This run uses the IHP SG13G2 PDK with a modified .lib file. The gates' delay, capacitance and power values were changed, so the results differ from those of the original IHP SG13G2. The other PDK files (.lef, .gds, wire RC) are unchanged.

--- src/rtl/smg_stopwatch_ctrl.sv ---
// Stopwatch controller for a two-digit seven-segment display: debounced start/pause and
// clear keys drive an IDLE/RUN/PAUSE FSM that counts BCD seconds 00..59 with rollover.
module smg_stopwatch_ctrl #(
    parameter int TICK_CYCLES = 50_000_000,
    parameter int DB_CYCLES   = 1_000_000
) (
    input  logic       clk,
    input  logic       rst_n,
    input  logic       key_start_n,
    input  logic       key_clr_n,
    output logic [3:0] second_0,
    output logic [3:0] second_1,
    output logic       running,
    output logic       wrap_pulse
);

    localparam int DB_W   = (DB_CYCLES > 1) ? $clog2(DB_CYCLES) : 1;
    localparam int TICK_W = (TICK_CYCLES > 1) ? $clog2(TICK_CYCLES) : 1;
    localparam logic [DB_W-1:0]   DB_LAST   = DB_W'(DB_CYCLES - 1);
    localparam logic [TICK_W-1:0] TICK_LAST = TICK_W'(TICK_CYCLES - 1);

    typedef enum logic [1:0] {IDLE, RUN, PAUSE} state_t;

    // Bit 0 is the start key, bit 1 the clear key.
    logic [1:0]           sync_1, sync_2;
    logic [1:0]           db_level;
    logic [1:0][DB_W-1:0] db_cnt;
    logic [1:0]           press;
    logic                 start_press, clr_press;

    state_t               state, state_nxt;
    logic [TICK_W-1:0]    presc;

    assign start_press = press[0];
    assign clr_press   = press[1];

    // NOTE: every clocked block uses non-blocking assignments so all flops sample
    // the values from before the edge, independent of block ordering.
    always_ff @(posedge clk or negedge rst_n) begin
        if (!rst_n) begin
            sync_1 <= 2'b11;
            sync_2 <= 2'b11;
        end else begin
            sync_1 <= {key_clr_n, key_start_n};
            sync_2 <= sync_1;
        end
    end

    // A level flips only after DB_CYCLES consecutive disagreeing samples; the press
    // pulse is registered on the flip itself, so it fires once per accepted fall.
    always_ff @(posedge clk or negedge rst_n) begin
        if (!rst_n) begin
            db_level <= 2'b11;
            db_cnt   <= '0;
            press    <= 2'b00;
        end else begin
            for (int k = 0; k < 2; k++) begin
                press[k] <= 1'b0;
                if (sync_2[k] != db_level[k]) begin
                    if (db_cnt[k] == DB_LAST) begin
                        db_level[k] <= sync_2[k];
                        db_cnt[k]   <= '0;
                        press[k]    <= db_level[k];
                    end else begin
                        db_cnt[k] <= db_cnt[k] + 1'b1;
                    end
                end else begin
                    db_cnt[k] <= '0;
                end
            end
        end
    end

    // NOTE: defaults are assigned first so no path leaves state_nxt unassigned,
    // which would otherwise infer a latch.
    always_comb begin
        state_nxt = state;
        if (clr_press) begin
            state_nxt = IDLE;
        end else if (start_press) begin
            case (state)
                IDLE:    state_nxt = RUN;
                RUN:     state_nxt = PAUSE;
                PAUSE:   state_nxt = RUN;
                default: state_nxt = IDLE;
            endcase
        end
    end

    always_ff @(posedge clk or negedge rst_n) begin
        if (!rst_n) begin
            state   <= IDLE;
            running <= 1'b0;
        end else begin
            state   <= state_nxt;
            running <= (state_nxt == RUN);
        end
    end

    // Clear outranks counting; the prescaler freezes in PAUSE and is zero in IDLE.
    always_ff @(posedge clk or negedge rst_n) begin
        if (!rst_n) begin
            presc      <= '0;
            second_0   <= 4'd0;
            second_1   <= 4'd0;
            wrap_pulse <= 1'b0;
        end else begin
            wrap_pulse <= 1'b0;
            if (clr_press) begin
                presc    <= '0;
                second_0 <= 4'd0;
                second_1 <= 4'd0;
            end else if (state == RUN) begin
                if (presc == TICK_LAST) begin
                    presc <= '0;
                    if (second_0 >= 4'd9) begin
                        second_0 <= 4'd0;
                        if (second_1 >= 4'd5) begin
                            second_1   <= 4'd0;
                            wrap_pulse <= 1'b1;
                        end else begin
                            second_1 <= second_1 + 4'd1;
                        end
                    end else begin
                        second_0 <= second_0 + 4'd1;
                    end
                end else begin
                    presc <= presc + 1'b1;
                end
            end else if (state == IDLE) begin
                presc <= '0;
            end
        end
    end

endmodule

--- config.mk ---
export PLATFORM = ihp-sg13g2
export DESIGN_NAME = smg_stopwatch_ctrl
export DESIGN_NICKNAME = d
export VERILOG_FILES = /design/src/rtl/smg_stopwatch_ctrl.sv
export SDC_FILE = /design/constraint.sdc
export NUM_CORES = 1
export LEC_CHECK = 0
export BUFFER_PORTS_ARGS = -buffer_cell sg13g2_buf_2
export CORE_UTILIZATION = 61
export DETAILED_ROUTE_END_ITERATION = 10
export LIB_FILES = /design/modified/sg13g2_stdcell_typ_1p20V_25C.lib
export PLACE_DENSITY = 0.89
export SYNTH_ARGS = -nofsm -noshare
export SYNTH_HDL_FRONTEND = slang
export SYNTH_SLANG_ARGS = --single-unit
--- constraint.sdc ---
create_clock -name clk -period 1.7 [get_ports clk]
set_input_delay 0.17 -clock clk [delete_from_list [all_inputs] [get_ports clk]]
set_output_delay 0.17 -clock clk [all_outputs]
set_load 0.005 [all_outputs]
--- ihp-sg13g2_excerpts/config.mk ---
# Excerpt of ihp-sg13g2/config.mk
# A value set with ?= is a default, which the design's own settings replace.
export DONT_USE_CELLS += \
sg13g2_lgcp_1 \
sg13g2_sighold \
sg13g2_slgcp_1 \
sg13g2_dfrbp_2
export IO_PLACER_V ?= Metal2
export IO_PLACER_H ?= Metal3
export MIN_ROUTING_LAYER    ?= Metal2
export MAX_ROUTING_LAYER    ?= Metal5
--- ihp-sg13g2_excerpts/tech.lef ---
# Excerpt of ihp-sg13g2/lef/sg13g2_tech.lef
LAYER Metal1
  TYPE ROUTING ;
  DIRECTION HORIZONTAL ;
  PITCH 0.42 ;
  WIDTH 0.16 ;
END Metal1
LAYER Metal2
  TYPE ROUTING ;
  DIRECTION VERTICAL ;
  PITCH 0.48 ;
  WIDTH 0.20 ;
END Metal2
LAYER Metal3
  TYPE ROUTING ;
  DIRECTION HORIZONTAL ;
  PITCH 0.42 ;
  WIDTH 0.20 ;
END Metal3
LAYER Metal4
  TYPE ROUTING ;
  DIRECTION VERTICAL ;
  PITCH 0.48 ;
  WIDTH 0.20 ;
END Metal4
LAYER Metal5
  TYPE ROUTING ;
  DIRECTION HORIZONTAL ;
  PITCH 0.42 ;
  WIDTH 0.20 ;
END Metal5
# Excerpt of ihp-sg13g2/lef/sg13g2_stdcell.lef
SITE CoreSite
  CLASS CORE ;
  SIZE 0.48 BY 3.78 ;
END CoreSite
--- ihp-sg13g2_excerpts/setRC.tcl ---
# Excerpt of ihp-sg13g2/setRC.tcl
# Resistance in kohm and capacitance in pF, per um of wire. Final timing uses extracted values instead.
set_layer_rc -layer Metal2 -resistance 2.53519E-03 -capacitance 1.69121E-04
set_layer_rc -layer Metal3 -resistance 1.54329E-03 -capacitance 1.82832E-04
set_layer_rc -layer Metal4 -resistance 6.31424E-04 -capacitance 1.66454E-04
set_layer_rc -layer Metal5 -resistance 6.84051E-04 -capacitance 8.57431E-05
set_wire_rc -signal -resistance 2.07259E-03 -capacitance 1.73072E-04
set_wire_rc -clock -resistance 2.48603E-03 -capacitance 1.44812E-04
--- ihp-sg13g2_excerpts/modified/cells.lib ---
/* modified .lib: these are not the original PDK's values */
/* An excerpt, not the whole library; the values are the modified ones that the flow read. Cells:
   for some kinds of gate, the type with the most instances after synthesis (run 1). It also covers
   part of the worst setup path after layout (run 1). Delay tables are given for some arcs of that
   path, cut to the rows and columns near its slews and loads. Further tables are examples, with
   their first few index points only. Other cells, attributes and tables are omitted. */
/* /design/modified/sg13g2_stdcell_typ_1p20V_25C.lib (modified) */
library (sg13g2_stdcell_typ_1p20V_25C) {
  delay_model : table_lookup;
  capacitive_load_unit (1,pf);
  leakage_power_unit : "1pW";
  time_unit : "1ns";
  voltage_unit : "1V";
  nom_voltage : 1.2;
  power_lut_template (POWER_7x7ds1) {
    variable_1 : input_transition_time;
    variable_2 : total_output_net_capacitance;
  }
  lu_table_template (TIMING_DELAY_7x7ds1) {
    variable_1 : input_net_transition;
    variable_2 : total_output_net_capacitance;
  }
  power_lut_template (passive_POWER_7x1ds1) {
    variable_1 : input_transition_time;
  }
  cell (sg13g2_a21oi_1) {
    area : 9.072;
    cell_leakage_power : 99.595;
    pin (Y) {
      direction : "output";
      function : "!((A1*A2)+B1)";
      timing () {
        related_pin : "A2";
        timing_sense : negative_unate;
        timing_type : combinational;
        cell_rise (TIMING_DELAY_7x7ds1) {
          index_1 ("0.0186, 0.0966");
          index_2 ("0.001, 0.0234");
          values ( \
            "0.0521982, 0.177128", \
            "0.0789683, 0.208655" \
          );
        }
      }
    }
    pin (A1) {
      direction : "input";
      capacitance : 0.00370712;
      rise_capacitance : 0.00367268;
      fall_capacitance : 0.00374156;
    }
    pin (A2) {
      direction : "input";
      capacitance : 0.00375087;
      rise_capacitance : 0.00380786;
      fall_capacitance : 0.00369389;
    }
    pin (B1) {
      direction : "input";
      capacitance : 0.0035403;
      rise_capacitance : 0.00362702;
      fall_capacitance : 0.00345358;
    }
  }
  cell (sg13g2_and4_1) {
    area : 14.5152;
    cell_leakage_power : 104.817;
    pin (X) {
      direction : "output";
      function : "(A*B*C*D)";
      timing () {
        related_pin : "A";
        timing_sense : positive_unate;
        timing_type : combinational;
        cell_rise (TIMING_DELAY_7x7ds1) {
          index_1 ("0.0186, 0.0966");
          index_2 ("0.001, 0.0234");
          values ( \
            "0.114921, 0.198617", \
            "0.145299, 0.229687" \
          );
        }
      }
    }
    pin (A) {
      direction : "input";
      capacitance : 0.00227498;
      rise_capacitance : 0.00226214;
      fall_capacitance : 0.00228781;
    }
    pin (B) {
      direction : "input";
      capacitance : 0.00239596;
      rise_capacitance : 0.00242905;
      fall_capacitance : 0.00236286;
    }
    pin (C) {
      direction : "input";
      capacitance : 0.00239154;
      rise_capacitance : 0.00243357;
      fall_capacitance : 0.00234951;
    }
    pin (D) {
      direction : "input";
      capacitance : 0.00239918;
      rise_capacitance : 0.00245028;
      fall_capacitance : 0.00234808;
    }
  }
  cell (sg13g2_buf_1) {
    area : 7.2576;
    cell_leakage_power : 153.341;
    pin (X) {
      direction : "output";
      function : "A";
      timing () {
        related_pin : "A";
        timing_sense : positive_unate;
        timing_type : combinational;
        cell_rise (TIMING_DELAY_7x7ds1) {
          index_1 ("0.0186, 0.0966");
          index_2 ("0.001, 0.0234");
          values ( \
            "0.0511919, 0.118774", \
            "0.0854635, 0.153705" \
          );
        }
      }
    }
    pin (A) {
      direction : "input";
      capacitance : 0.00262553;
      rise_capacitance : 0.00265957;
      fall_capacitance : 0.0025915;
    }
  }
  cell (sg13g2_dfrbpq_1) {
    area : 48.9888;
    cell_leakage_power : 439.044;
    pin (Q) {
      direction : "output";
      function : "IQ";
      timing () {
        related_pin : "CLK";
        timing_sense : non_unate;
        timing_type : rising_edge;
        cell_rise (TIMING_DELAY_7x7ds1) {
          index_1 ("0.0186, 0.0966");
          index_2 ("0.001, 0.0234, 0.039");
          values ( \
            "0.154749, 0.21934, 0.262223", \
            "0.191944, 0.257105, 0.300103" \
          );
        }
      }
    }
    pin (CLK) {
      direction : "input";
      capacitance : 0.00312974;
      rise_capacitance : 0.00335537;
      fall_capacitance : 0.0028665;
      internal_power () {
        rise_power (passive_POWER_7x1ds1) {
          index_1 ("0.0186, 0.0966");
          values ( \
            "0.00618621, 0.00596988" \
          );
        }
      }
    }
    pin (D) {
      direction : "input";
      capacitance : 0.00160417;
      rise_capacitance : 0.00159277;
      fall_capacitance : 0.00161558;
    }
    pin (RESET_B) {
      direction : "input";
      capacitance : 0.00574793;
      rise_capacitance : 0.00575915;
      fall_capacitance : 0.00573857;
    }
    ff (IQ,IQN) {
      clear : "RESET_B'";
      clocked_on : "CLK";
      next_state : "D";
    }
  }
  cell (sg13g2_inv_1) {
    area : 5.4432;
    cell_leakage_power : 81.9042;
    pin (Y) {
      direction : "output";
      function : "!(A)";
      timing () {
        related_pin : "A";
        timing_sense : negative_unate;
        timing_type : combinational;
        cell_rise (TIMING_DELAY_7x7ds1) {
          index_1 ("0.0186, 0.0966");
          index_2 ("0.001, 0.0234, 0.039");
          values ( \
            "0.0158348, 0.0653706, 0.0986655", \
            "0.0306717, 0.0980818, 0.132703" \
          );
        }
      }
    }
    pin (A) {
      direction : "input";
      capacitance : 0.00361299;
      rise_capacitance : 0.00367819;
      fall_capacitance : 0.00354779;
    }
  }
  cell (sg13g2_mux2_1) {
    area : 18.144;
    cell_leakage_power : 251.266;
    pin (X) {
      direction : "output";
      function : "(!S*A0)+(S*A1)";
      timing () {
        related_pin : "A0";
        timing_sense : positive_unate;
        timing_type : combinational;
        cell_rise (TIMING_DELAY_7x7ds1) {
          index_1 ("0.0186, 0.0966, 0.174");
          index_2 ("0.001, 0.0234");
          values ( \
            "0.0793178, 0.150218", \
            "0.114972, 0.186207", \
            "0.139235, 0.211366" \
          );
        }
      }
    }
    pin (A0) {
      direction : "input";
      capacitance : 0.00258591;
      rise_capacitance : 0.0026254;
      fall_capacitance : 0.00254641;
    }
    pin (A1) {
      direction : "input";
      capacitance : 0.00268269;
      rise_capacitance : 0.00272202;
      fall_capacitance : 0.00264336;
    }
    pin (S) {
      direction : "input";
      capacitance : 0.00469679;
      rise_capacitance : 0.00473983;
      fall_capacitance : 0.00465375;
    }
  }
  cell (sg13g2_nand4_1) {
    area : 10.8864;
    cell_leakage_power : 80.5832;
    pin (Y) {
      direction : "output";
      function : "!(A*B*C*D)";
      timing () {
        related_pin : "B";
        timing_sense : negative_unate;
        timing_type : combinational;
        cell_fall (TIMING_DELAY_7x7ds1) {
          index_1 ("0.174, 0.3294, 0.6408");
          index_2 ("0.001, 0.0234, 0.039");
          values ( \
            "0.116691, 0.314711, 0.439787", \
            "0.14359, 0.370496, 0.500793", \
            "0.181448, 0.463076, 0.608713" \
          );
        }
      }
      internal_power () {
        related_pin : "D";
        rise_power (POWER_7x7ds1) {
          index_1 ("0.0186, 0.0966, 0.174");
          index_2 ("0.001, 0.0234, 0.039");
          values ( \
            "0.00224156, 0.00220555, 0.00220299", \
            "0.00204737, 0.00212565, 0.00207668", \
            "0.0020691, 0.0020722, 0.00209651" \
          );
        }
      }
    }
    pin (A) {
      direction : "input";
      capacitance : 0.00304329;
      rise_capacitance : 0.00307662;
      fall_capacitance : 0.00300995;
    }
    pin (B) {
      direction : "input";
      capacitance : 0.00319096;
      rise_capacitance : 0.0032934;
      fall_capacitance : 0.00308851;
    }
    pin (C) {
      direction : "input";
      capacitance : 0.00321081;
      rise_capacitance : 0.00332673;
      fall_capacitance : 0.0030949;
    }
    pin (D) {
      direction : "input";
      capacitance : 0.0031793;
      rise_capacitance : 0.00330855;
      fall_capacitance : 0.00305007;
    }
  }
  cell (sg13g2_nor2_1) {
    area : 7.2576;
    cell_leakage_power : 102.825;
    pin (Y) {
      direction : "output";
      function : "!(A+B)";
      internal_power () {
        related_pin : "B";
        rise_power (POWER_7x7ds1) {
          index_1 ("0.0186, 0.0966");
          index_2 ("0.001, 0.0234");
          values ( \
            "0.00223291, 0.00265055", \
            "0.00214952, 0.00239736" \
          );
        }
      }
    }
    pin (A) {
      direction : "input";
      capacitance : 0.00285824;
      rise_capacitance : 0.00283145;
      fall_capacitance : 0.00288503;
    }
    pin (B) {
      direction : "input";
      capacitance : 0.00274392;
      rise_capacitance : 0.0028132;
      fall_capacitance : 0.00267462;
    }
  }
  cell (sg13g2_nor4_2) {
    area : 21.7728;
    pin (Y) {
      direction : "output";
      function : "!(A+B+C+D)";
      timing () {
        related_pin : "C";
        timing_sense : negative_unate;
        timing_type : combinational;
        cell_rise (TIMING_DELAY_7x7ds1) {
          index_1 ("0.174, 0.3294");
          index_2 ("0.001, 0.0468, 0.078");
          values ( \
            "0.140256, 0.446101, 0.644307", \
            "0.16468, 0.49876, 0.698827" \
          );
        }
      }
    }
    pin (A) {
      direction : "input";
      capacitance : 0.00541335;
      rise_capacitance : 0.00535081;
      fall_capacitance : 0.00547588;
    }
    pin (B) {
      direction : "input";
      capacitance : 0.00537413;
      rise_capacitance : 0.00535782;
      fall_capacitance : 0.00539043;
    }
    pin (C) {
      direction : "input";
      capacitance : 0.00533174;
      rise_capacitance : 0.00535814;
      fall_capacitance : 0.00530533;
    }
    pin (D) {
      direction : "input";
      capacitance : 0.00520193;
      rise_capacitance : 0.00537556;
      fall_capacitance : 0.0050283;
    }
  }
  cell (sg13g2_o21ai_1) {
    area : 9.072;
    cell_leakage_power : 120.308;
    pin (Y) {
      direction : "output";
      function : "!((A1+A2)*B1)";
      timing () {
        related_pin : "A1";
        timing_sense : negative_unate;
        timing_type : combinational;
        cell_rise (TIMING_DELAY_7x7ds1) {
          index_1 ("0.0186, 0.0966, 0.174");
          index_2 ("0.001, 0.0234");
          values ( \
            "0.0447838, 0.14983", \
            "0.0638834, 0.171541", \
            "0.0763023, 0.190123" \
          );
        }
      }
    }
    pin (A1) {
      direction : "input";
      capacitance : 0.00414701;
      rise_capacitance : 0.00426094;
      fall_capacitance : 0.00403307;
    }
    pin (A2) {
      direction : "input";
      capacitance : 0.00410894;
      rise_capacitance : 0.00433887;
      fall_capacitance : 0.003879;
    }
    pin (B1) {
      direction : "input";
      capacitance : 0.00394784;
      rise_capacitance : 0.00405853;
      fall_capacitance : 0.00383716;
    }
  }
  cell (sg13g2_or4_1) {
    area : 14.5152;
    cell_leakage_power : 94.3228;
    pin (X) {
      direction : "output";
      function : "(A+B+C+D)";
      timing () {
        related_pin : "D";
        timing_sense : positive_unate;
        timing_type : combinational;
        cell_fall (TIMING_DELAY_7x7ds1) {
          index_1 ("0.3294, 0.6408, 1.263");
          index_2 ("0.001, 0.0234");
          values ( \
            "0.160137, 0.22247", \
            "0.199136, 0.26444", \
            "0.249539, 0.323867" \
          );
        }
      }
    }
    pin (A) {
      direction : "input";
      capacitance : 0.00232906;
      rise_capacitance : 0.00234092;
      fall_capacitance : 0.00231721;
    }
    pin (B) {
      direction : "input";
      capacitance : 0.00224744;
      rise_capacitance : 0.00227903;
      fall_capacitance : 0.00221585;
    }
    pin (C) {
      direction : "input";
      capacitance : 0.00221795;
      rise_capacitance : 0.00226383;
      fall_capacitance : 0.00217208;
    }
    pin (D) {
      direction : "input";
      capacitance : 0.00214406;
      rise_capacitance : 0.00223791;
      fall_capacitance : 0.00205021;
    }
  }
  cell (sg13g2_tielo) {
    area : 7.2576;
    cell_leakage_power : 49.1708;
    pin (L_LO) {
      direction : "output";
      function : "0";
    }
  }
  cell (sg13g2_xor2_1) {
    area : 14.5152;
    cell_leakage_power : 188.513;
    pin (X) {
      direction : "output";
      function : "(A^B)";
      timing () {
        related_pin : "A";
        timing_sense : non_unate;
        timing_type : combinational;
        cell_rise (TIMING_DELAY_7x7ds1) {
          index_1 ("0.0186, 0.0966");
          index_2 ("0.001, 0.0234");
          values ( \
            "0.0528536, 0.1716", \
            "0.0786056, 0.20139" \
          );
        }
      }
    }
    pin (A) {
      direction : "input";
      capacitance : 0.00637725;
      rise_capacitance : 0.00645315;
      fall_capacitance : 0.00630134;
    }
    pin (B) {
      direction : "input";
      capacitance : 0.00570053;
      rise_capacitance : 0.00579061;
      fall_capacitance : 0.00561044;
    }
  }
}
The following results are with the modified .lib, not the original.
=== Cells and area after synthesis (run 1), for the excerpt's cell types ===
{| class="wikitable"
|+ Instances and area
! library cell !! number !! area of all instances (sq um)
|-
| dfrbpq_1 || 85 || 4,164.0
|-
| nor2_1 || 55 || 399.2
|-
| nand4_1 || 38 || 413.7
|-
| o21ai_1 || 34 || 308.4
|-
| inv_1 || 28 || 152.4
|-
| xor2_1 || 20 || 290.3
|-
| a21oi_1 || 19 || 172.4
|-
| buf_1 || 19 || 137.9
|-
| and4_1 || 12 || 174.2
|-
| or4_1 || 6 || 87.1
|-
| nor4_2 || 4 || 87.1
|-
| mux2_1 || 3 || 54.4
|-
| tielo || 1 || 7.3
|-
| types not in the excerpt (18) || 164 || 1,707.1
|-
| all cells || 488 || 8,155.5
|}

=== Worst setup path after layout (run 1), arc by arc ===
With extracted wires. A load is pins plus wire; the timer also models wire resistance, so a delay can differ from the table's value at that load.

* Path type: register to register
* Launch clock arrival: 0.3745 ns

{| class="wikitable"
|+ Arcs
! library cell !! timing arc !! edge in and out !! input wire delay (ns) !! slew at the input (ns) !! load (pF) !! arc delay (ns)
|-
| dfrbpq_1 || CLK -> Q || rise -> rise || 0.0000 || 0.0381 || 0.0242 || 0.2307
|-
| nand4_1 || C -> Y || rise -> fall || 0.0002 || 0.1030 || 0.0188 || 0.2541
|-
| nor4_2 || C -> Y || fall -> rise || 0.0003 || 0.2381 || 0.0222 || 0.2968
|-
| nand4_1 || B -> Y || rise -> fall || 0.0003 || 0.2690 || 0.0284 || 0.3899
|-
| or4_1 || D -> X || fall -> fall || 0.0005 || 0.3531 || 0.0059 || 0.1767
|-
| a21oi_1 || A2 -> Y || fall -> rise || 0.0001 || 0.0391 || 0.0048 || 0.0804
|}

* Data arrival time: 1.8047 ns
* Data required time: 1.9408 ns
* Slack: 0.1361 ns

The following results are with the modified .lib, not the original.
==> summary.txt, run 1 <==
GRT
  • Metal2 GRT Util: 0.226
  • GR peak layer: Metal2
  • Largest net degree at the start of global routing: 17
  • Metal4 GRT Util: 0.00122
  • GRT Total Usage: 0.0828
  • Grt total ovfl: 0
  • Vias in the first global route: 3,593
  • Global-route wire length before repair: between 20,000 and 25,000 µm
  • GR Util Metal3: 0.117
  • Initial antenna violation count: 0

STA
  • Final Max Slew Viols: 0
  • Crit share post-route: 0.920
  • Setup TNS: 0 ns
  • Min cycle time layout: approximately 1.6 ns
  • F_max: about 640 MHz
  • Clock skew: ~0.012 ns
  • Final hold vios: 0
  • Unrepaired setup endpoints after global routing: false
  • Post-layout worst setup margin: approximately 0.14 ns
  • Count of final setup violators: 0
  • Pins over their fanout limit: 1
  • Rel. slew slack: 0.846
  • Worst-Margin Slew: ~0.39 ns

Synth
  • Compound-Gate Fraction of Synth Area: 0.0714
  • Register area share after synthesis: 0.511
  • Largest family of logic cells by synthesized area: simple AND/OR/NAND/NOR gates
  • Yosys top cell area share: 0.511
  • Average size of a mapped cell: between 15 and 20 µm²
  • Synth top area cells: dfrbpq_1 51%, nand4_1 5.1%, nor2_1 4.9%
  • Yosys reg bits: 85
  • Post-synthesis simple-gate area fraction: 0.286
  • Syn nets: a little under 500
  • Mapped cell area: 8160 µm²
  • Mux cell area share after synthesis: 0.00667
  • Synth area leader: dfrbpq_1
  • Synth unique cells: 31
  • Post-synthesis xor/xnor area fraction: 0.0694
  • Syn Inst Count: slightly below 500
  • Synth Warn #: 1

Place
  • # port buffers: 12
  • Placer congestion estimate: between 0.4 and 0.5
  • Place WS: between 0.15 and 0.2 ns
  • Final HPWL DP: 9050 µm

Run
  • Maxcap violations: 0

Setup path
  • Startpoint types: register
  • WS Path Type: register to register
  • Arr. time, crit path: ~1.8 ns
  • Register-to-Register Path Depth: 5
  • Top fanout value on the critical path: 6
  • Worst r2r src: presc[13]$_DFFE_PN0P_
  • FF-to-FF setup slack: 0.14 ns
  • Worst setup startpoint: presc[13]$_DFFE_PN0P_
  • Critical path endpoint category: register
  • CP endpoint: second_0[1]$_DFFE_PN0P_
  • CP Data Required Time: just under 2 ns
  • Reg2Reg Capture Point: second_0[1]$_DFFE_PN0P_

Floorplanning
  • Core Area: between 10,000 and 15,000 µm²
  • Row Count: 30
  • DIE AREA: 22,700 µm²
  • Horiz. Die Dim: about 150 µm
  • I/O pins: 14
  • Die Y: between 150 and 200 µm
  • Starting density of the core: 0.624
  • # Taps: 0

Finish
  • Layout cell share with drive strength beyond 1: 0.0909
  • Area delta synth->final: 7.94%
  • Diode count: 0
  • Most frequent cells in the layout: 85 x dfrbpq_1, 55 x nor2_1, 38 x nand4_1, 37 x nand3_1, 35 x buf_1
  • Most common cell after layout, fill and taps aside: dfrbpq_1
  • Layout Nets: 534

Route
  • Initial DRC Count: roughly 310
  • Vias per cell: approximately 7
  • Via count: between 3,000 and 4,000
  • Post-route DRC: 0
  • Metal4 wire length: between 700 and 800 µm
  • Wire length on Metal3: roughly 5200 µm
  • Antenna Nets Post-Route: 0
  • Metal2 Wirelength: between 7000 and 8000 µm
  • Routed WL per cell: roughly 24 µm
  • Post-Route WL: 13,000 µm
  • 1st-pass router iterations: 4

Clocking
  • H-tree Lvls: 4
  • Setup bufs post-CTS: 0
  • Total CTS buffers: 17
  • Worst-Skew Late Latency: 0.38 ns
  • CTS tree: done
  • Resized cells post-CTS: 0
  • Max clock buf depth: 2
  • CTS sink cnt: 85
  • Root buffer cell: buf_4
  • Hold buffers post-CTS: 2
  • Clock transition at path regs: around 0.040 ns

Pwr
  • Clock power share: 0.439
  • Overall power: roughly 2.8 mW
  • Share of power burned in registers: 0.538
  • Leak pwr: roughly 290 nW
  • Switching share of power: 0.221
  • Peak VDD IR: 4.15 mV
  • Pint: about 2.2 mW
  • Combinational share of power: 0.023
  • Psw: roughly 630 µW
  • PwrDens: 323 nW/µm²

Outcome
  • Violated checks: fanout limit
  • Status: finished, violations left

Min path
  • Hold WC Path Type: register to register
==> per-layer routing <==
metal	vias up	share of wire
Metal5	-	0.00038
Metal4	2	0.056
Metal3	151	0.40
Metal2	1756	0.54
Metal1	1865	-
==> how the worst min path moves through the flow <==
stage                        start              endpoint  slack (ns)  cells past startpoint
5_1_grt        sync_1[1]$_DFF_PN1_   sync_2[1]$_DFF_PN1_        0.20                      0
2_1_floorplan  sync_1[0]$_DFF_PN1_   sync_2[0]$_DFF_PN1_        0.18                      0
4_1_cts                      rst_n  db_cnt[10]$_DFF_PN0_        0.03                      1
3_5_place_dp   sync_1[1]$_DFF_PN1_   sync_2[1]$_DFF_PN1_        0.18                      0
6_report       sync_1[1]$_DFF_PN1_   sync_2[1]$_DFF_PN1_        0.19                      0
3_3_place_gp   sync_1[1]$_DFF_PN1_   sync_2[1]$_DFF_PN1_        0.18                      0
==> final cells by class <==
type	count	area, µm²
Fill cell	582	4260
Sequential cell	85	4160
Multi-Input combinational cell	344	3530
Clock buffer	28	492
Timing Repair Buffer	53	454
Inverter	28	152
Tie cell	1	7.26
==> synth_stat cells <==
cell type and number:
nor4_1 6, or4_1 6, nand2_1 28, nand3_1 37, nor3_1 8, nor2b_1 7, or3_1 3, xor2_1 20
and4_1 12, inv_1 28, dfrbpq_1 85, tielo 1, xnor2_1 19, a21o_1 2, buf_2 5, nor4_2 4
buf_1 19, nand2b_1 3, a21oi_1 19, a22oi_1 7, nor2_1 55, o21ai_1 34, and3_1 7, nor3_2 2
buf_8 3, and2_1 11, nand4_1 38, buf_4 3, nand3b_1 7, or2_1 6, mux2_1 3
==> power groups by stage <==
stage               clock network (mW)  registers (mW)  logic [mW]
finish                            1.25            1.53      0.0650
global route                      1.35            1.53      0.0735
CTS                               1.26            1.53      0.0640
detailed placement                   0            1.55      0.0607
global placement                     0            1.55      0.0584
floorplan                            0            1.55      0.0194
==> per-stage QoR <==
stage | cell area [µm²] | util | cells | hold WS, ns
2_1_floorplan | 8160 | - | 488 | 0.182
3_3_place_gp | 8260 | 0.633 | 508 | 0.183
3_5_place_dp | 8260 | 0.633 | 508 | 0.183
4_1_cts | 8790 | 0.673 | 538 | 0.0277
5_1_grt | 8800 | 0.674 | 539 | 0.205
6_report | 8800 | 0.674 | 539 | 0.193
==> flip-flops by register name (all words and copies together) (netlist names) <==
signal	cells
sync_2	2
running	1
wrap_pulse	1
presc	26
second_0	4
state	2
db_cnt	40
press	2
db_level	2
second_1	3
sync_1	2
==> cell families (layout without fill, tap and decap cells) <==
| logic type | count (synthesis) | after routing |
|---|---|---|
| DFF | 85 | 85 |
| and+or+nand+nor | 240 | 240 |
| muxes | 3 | 3 |
| buffers and inverters | 58 | 109 |
| xor gates and xnor gates | 39 | 39 |
| other | 1 | 1 |
| AOI/OAI and AO/OA | 62 | 62 |
==> critical path, stage by stage, from the launching register on <==
cell      delay, ns
dfrbpq_1       0.23
nand4_1        0.25
nor4_2         0.30
nand4_1        0.39
or4_1          0.18
a21oi_1        0.08
(Power assumes the default switching activity.)
==> run 2, diff against run 1 <==
- CORE_ASPECT_RATIO: unset -> 0.9
The following results are with the modified .lib, not the original.
==> summary.txt, run 2 (synthesis gave the netlist of run 1 again) <==
GRT
  • Initial antenna violation count: 0 (unchanged)
  • Global-route wire length before repair: 21,100 µm (-2.8%)
  • Grt total ovfl: 0 (unchanged)
  • Vias in the first global route: 3,465 (-3.6%)
  • GRT Total Usage: 0.0788 (-0.00404)
  • Largest net degree at the start of global routing: 17 (unchanged)

Route
  • Routed WL per cell: 23.7 µm (-2.1%)
  • Initial DRC Count: 335 (+6.7%)
  • Post-Route WL: 12,700 µm (-2.4%)
  • Antenna Nets Post-Route: 0 (unchanged)
  • Via count: 3,729 (-1.2%)
  • 1st-pass router iterations: 5 (+1)
  • Post-route DRC: 0 (unchanged)
  • Vias per cell: 6.94 (-0.82%)

Outcome
  • Status: finished, violations left
  • Violated checks: fanout limit

Floorplanning
  • # Taps: 0 (unchanged)
  • Starting density of the core: 0.635 (+0.0102)
  • Row Count: 28 (-6.7%)
  • I/O pins: 14 (unchanged)
  • Horiz. Die Dim: 157 µm (+4.2%)
  • Core Area: 12,900 µm² (-1.6%)
  • DIE AREA: 22,700 µm² (about the same)
  • Die Y: 145 µm (-3.9%)

STA
  • Pins over their fanout limit: 1 (unchanged)
  • Setup TNS: 0 ns (unchanged)
  • F_max: 645 MHz (+0.83%)
  • Count of final setup violators: 0 (unchanged)
  • Rel. slew slack: 0.849 (+0.00306)
  • Clock skew: 0.00443 ns (-0.00768 ns)
  • Min cycle time layout: 1.55 ns (-0.0128 ns)
  • Worst-Margin Slew: 0.378 ns (-0.00768 ns)
  • Final hold vios: 0 (unchanged)
  • Unrepaired setup endpoints after global routing: false
  • Crit share post-route: 0.912 (-0.00753)
  • Final Max Slew Viols: 0 (unchanged)

Min path
  • Hold WC Path Type: register to register
  • Hold-critical path depth: 0 (unchanged)

Pwr
  • Peak VDD IR: 2.84 mV (-31%)
  • Leak pwr: 279 nW (-2.8%)
  • PwrDens: 322 nW/µm² (-0.26%)
  • Overall power: 2.83 mW (-0.42%)

Setup path
  • Critical path endpoint category: register
  • WS Path Type: register to register
  • Register-to-Register Path Depth: 6 (+1)
  • Startpoint types: register
  • Top fanout value on the critical path: 8 (+2)
  • CP Data Required Time: 1.94 ns (about the same)
  • Arr. time, crit path: 1.80 ns (about the same)

Finish
  • Most frequent cells in the layout: 85 x dfrbpq_1, 55 x nor2_1, 38 x nand4_1, 37 x nand3_1, 34 x o21ai_1
  • Largest registers: db_cnt: 40 flops, presc: 26 flops, second_0: 4 flops
  • Largest Register: db_cnt
  • Layout cell share with drive strength beyond 1: 0.0968 (+0.00593)
  • Most common cell after layout, fill and taps aside: dfrbpq_1
  • Diode count: 0 (unchanged)
  • Layout Nets: 532 (-0.37%)
  • FILL cells: 553 (-5.0%)
  • Max reg flops: 40 (unchanged)
  • Area delta synth->final: 7.76%

Place
  • # port buffers: 12 (unchanged)
  • Final HPWL DP: 9350 µm (+3.4%)
  • Placer congestion estimate: 0.451 (-1.4%)

Clocking
  • Setup bufs post-CTS: 0 (unchanged)
  • CTS tree: done
  • CTS sink cnt: 85 (unchanged)
  • Clock transition at path regs: 0.04 ns (about the same)
  • Max clock buf depth: 2 (unchanged)
  • Total CTS buffers: 17 (unchanged)
  • Worst-Skew Late Latency: 0.37 ns (about the same)
  • H-tree Lvls: 4 (unchanged)
  • Root buffer cell: buf_4

Run
  • Maxcap violations: 0 (unchanged)
[run 2: changes by cell type in the layout (fill, tap and decap cells not counted), sizes merged]
cell / change
buf: -2
[run 2: power by group]
group | switching [mW] | total (mW) | internal (mW)
clock network | 0.562 | 1.24 | 0.678
logic | 0.0446 | 0.0630 | 0.0183
registers | 0.0114 | 1.53 | 1.52
total | 0.618 | 2.83 | 2.22
[run 2: critical path: stages (launching register included)]
cell	delay, ns
dfrbpq_1	0.26
and4_1	0.30
and4_1	0.29
buf_1	0.16
and3_1	0.17
nand4_1	0.15
a22oi_1	0.10
[run 2: routing by layer]
metal   track usage  routed length [µm]  up-vias
Metal1            -                   -     1865
Metal2        0.213                6760     1670
Metal3        0.112                5100      187
Metal4            0                 850        7
Metal5            0                  15        -
[run 2: worst paths after layout]
| kind | endpoint | start | slack [ns] |
|---|---|---|---|
| worst max-delay path | presc[21]$_DFFE_PN0P_ | presc[0]$_DFFE_PN0P_ | 0.15 |
| worst min-delay path | sync_2[0]$_DFF_PN1_ | sync_1[0]$_DFF_PN1_ | 0.19 |
| worst max register to register | presc[21]$_DFFE_PN0P_ | presc[0]$_DFFE_PN0P_ | 0.15 |
| worst min register to register | sync_2[0]$_DFF_PN1_ | sync_1[0]$_DFF_PN1_ | 0.19 |
| max in group asynchronous | wrap_pulse$_DFF_PN0_ | rst_n | 0.76 |
| min in group asynchronous | db_cnt[39]$_DFF_PN0_ | rst_n | 0.40 |
[run 2: through the flow]
step                      instance area (µm²)  utilization  hold WS (ns)  std cells  setup slack, ns
final                                    8790        0.684         0.194        537            0.149
after global routing                     8790        0.684         0.202        537           0.0412
after CTS                                8760        0.682       0.00305        536            0.176
after detailed placement                 8240        0.641         0.184        506            0.186
after global placement                   8240        0.641         0.184        506            0.267
after floorplan                          8160            -         0.182        488            0.444
[run 2: area by class of cell]
| type | count | area, µm² | share of cell area |
|---|---|---|---|
| tie | 1 | 7.26 | 0.000826 |
| timing repair buffer | 51 | 428 | 0.0487 |
| multi-input combinational | 344 | 3550 | 0.403 |
| sequential | 85 | 4160 | 0.474 |
| clock buffer | 28 | 492 | 0.0559 |
| inverter | 28 | 152 | 0.0173 |
[run 2: what timing repair did]
action                                  in CTS  in global routing
endpoints found under the setup margin       0                  1
gates resized for setup                      0                  1
hold buffers                                 2                  1
endpoints found under the hold margin        2                  3
==> run 3, diff against run 2 <==
- CELL_PAD_IN_SITES_DETAIL_PLACEMENT: unset -> 1
- CELL_PAD_IN_SITES_GLOBAL_PLACEMENT: unset -> 1
- CORE_MARGIN: unset -> 20
- CORE_UTILIZATION: 61 -> 50
The following results are with the modified .lib, not the original.
==> summary.txt, run 3 (synthesis gave the netlist of run 1 again) <==
Clocking
  • CTS tree: done
  • H-tree Lvls: 4 (unchanged)
  • Root buffer cell: buf_4
  • Setup bufs post-CTS: 0 (unchanged)
  • Max clock buf depth: 2 (unchanged)
  • Worst-Skew Late Latency: 0.37 ns (about the same)
  • CTS sink cnt: 85 (unchanged)
  • Clock transition at path regs: 0.04 ns (about the same)
  • Total CTS buffers: 17 (unchanged)

GRT
  • Metal4 GRT Util: 0 (unchanged)
  • Global-route wire length before repair: 23,100 µm (+9.9%)
  • GRT Total Usage: 0.0695 (-0.00928)
  • Initial antenna violation count: 0 (unchanged)
  • Vias in the first global route: 3,761 (+8.5%)
  • Grt total ovfl: 0 (unchanged)
  • Metal2 GRT Util: 0.185 (-0.0282)
  • Largest net degree at the start of global routing: 17 (unchanged)
  • GR Util Metal3: 0.103 (-0.00849)
  • GR peak layer: Metal2

Finish
  • Final core occ: 0.558 (-0.126)
  • Most common cell after layout, fill and taps aside: dfrbpq_1
  • Largest registers: db_cnt: 40 flops, presc: 26 flops, second_0: 4 flops
  • Max reg flops: 40 (unchanged)
  • Most frequent cells in the layout: 85 x dfrbpq_1, 55 x nor2_1, 40 x buf_1, 38 x nand4_1, 37 x nand3_1
  • FILL cells: 1,025 (+85%)
  • Final instance area: 8790 µm² (about the same)
  • Layout Nets: 536 (+0.75%)
  • Area delta synth->final: 7.79% (about the same)
  • Diode count: 0 (unchanged)
  • Largest Register: db_cnt
  • Finished Layout Cells: 541 (+0.74%)
  • Layout cell share with drive strength beyond 1: 0.0869 (-0.00996)

STA
  • Count of final setup violators: 0 (unchanged)
  • Post-layout worst setup margin: 0.149 ns (-0.0000890 ns)
  • Setup TNS: 0 ns (unchanged)
  • Min cycle time layout: 1.55 ns (+0.0000890 ns)
  • Crit share post-route: 0.912 (about the same)
  • Worst-case hold slack: 0.173 ns (-0.0211 ns)
  • Worst-Margin Slew: 0.384 ns (+0.00632 ns)
  • Final Max Slew Viols: 0 (unchanged)
  • F_max: 645 MHz (about the same)
  • Pins over their fanout limit: 1 (unchanged)
  • Unrepaired setup endpoints after global routing: false
  • Final hold vios: 0 (unchanged)
  • Rel. slew slack: 0.847 (-0.00252)
  • Clock skew: 0.00855 ns (+0.00413 ns)

Setup path
  • Crit-path most repeated cell: nand3_1
  • Arr. time, crit path: 1.80 ns (about the same)
  • Register-to-Register Path Depth: 7 (+1)
  • Crit. path cell count: 7 (+1)
  • Startpoint types: register
  • Critical path endpoint category: register
  • WS Path Type: register to register
  • Top fanout value on the critical path: 8 (unchanged)
  • CP top delay family: simple AND/OR/NAND/NOR gates
  • CP max stage delay: 0.33 ns (+0.03 ns)
  • CP Data Required Time: 1.95 ns (about the same)
  • Worst path cell trace: nand3_1 -> nor4_1 -> nand3_1 -> buf_1 -> buf_1 -> nand4_1 -> nand3_1
  • Worst path bufs/invs: 2 (+1)
  • Worst path slowest cell: nor4_1

Place
  • Placement Cell Area: 8270 µm² (+0.35%)
  • Place WS: 0.208 ns (+0.0222 ns)
  • Placer congestion estimate: 0.466 (+3.3%)
  • # port buffers: 12 (unchanged)
  • Placed insts: 511 (+0.99%)
  • Final HPWL DP: 10,500 µm (+13%)

Run
  • Maxcap violations: 0 (unchanged)

Floorplanning
  • Row Count: 31 (+11%)
  • Starting density of the core: 0.518 (-0.117)
  • Horiz. Die Dim: 175 µm (+11%)
  • I/O pins: 14 (unchanged)
  • DIE AREA: 28,100 µm² (+24%)
  • Die Y: 161 µm (+11%)
  • Core Area: 15,700 µm² (+23%)
  • # Taps: 0 (unchanged)

Route
  • Metal4 wire length: 288 µm (-66%)
  • Wire length on Metal3: 5830 µm (+14%)
  • 1st-pass router iterations: 4 (-1)
  • Initial DRC Count: 154 (-54%)
  • Metal2 Wirelength: 7970 µm (+18%)
  • Post-route DRC: 0 (unchanged)
  • Antenna Nets Post-Route: 0 (unchanged)
  • Routed WL per cell: 26.0 µm (+9.8%)
  • Vias per cell: 6.62 (-4.7%)
  • Via count: 3,581 (-4.0%)
  • Post-Route WL: 14,100 µm (+11%)

Pwr
  • Overall power: 2.84 mW (+0.20%)
  • PwrDens: 323 nW/µm² (+0.18%)
  • Leak pwr: 375 nW (+34%)
  • Peak VDD IR: 10.2 mV (+260%)

Min path
  • Hold WC Path Type: input port to async pin

Outcome
  • Status: finished, violations left
  • Violated checks: fanout limit
==> run 3: layout make-up <==
cell class | instances | area (µm²) | share of cell area
clock buffers | 28 | 492 | 0.0559
inverters | 28 | 152 | 0.0173
multi-input cells | 344 | 3530 | 0.402
flip-flops and latches | 85 | 4160 | 0.474
tie cells | 1 | 7.26 | 0.000826
repair buffers | 55 | 441 | 0.0502
==> run 3: metal layers <==
layer   part of all wire  vias up
Metal5                 0        -
Metal4             0.020        0
Metal2              0.57     1661
Metal1                 -     1873
Metal3              0.41       47
==> run 3: what timing repair did <==
action,4_1_cts,5_1_grt
hold endpoints to repair,2,0
hold buffers,2,0
resized for setup,0,0
==> run 3: where the power goes <==
group	total (mW)	internal (mW)	switching, mW
sequential	1.53	1.52	0.0108
clock	1.24	0.678	0.566
combinational	0.0644	0.0177	0.0467
total	2.84	2.21	0.624
==> run 3: worst paths after layout <==
| check | slack, ns | to | startpoint |
|---|---|---|---|
| max | 0.15 | presc[13]$_DFFE_PN0P_ | presc[19]$_DFFE_PN0P_ |
| min | 0.17 | presc[4]$_DFFE_PN0P_ | rst_n |
| max reg2reg | 0.15 | presc[13]$_DFFE_PN0P_ | presc[19]$_DFFE_PN0P_ |
| min reg2reg | 0.19 | sync_2[0]$_DFF_PN1_ | sync_1[0]$_DFF_PN1_ |
| max in group asynchronous | 1.13 | db_cnt[31]$_DFF_PN0_ | rst_n |
| min in group clk | 0.19 | sync_2[0]$_DFF_PN1_ | sync_1[0]$_DFF_PN1_ |
==> run 3: worst reg2reg max path, stage delays in order (launching register included) <==
cell,delay (ns)
dfrbpq_1,0.23
nand3_1,0.15
nor4_1,0.33
nand3_1,0.25
buf_1,0.14
buf_1,0.16
nand4_1,0.10
nand3_1,0.08
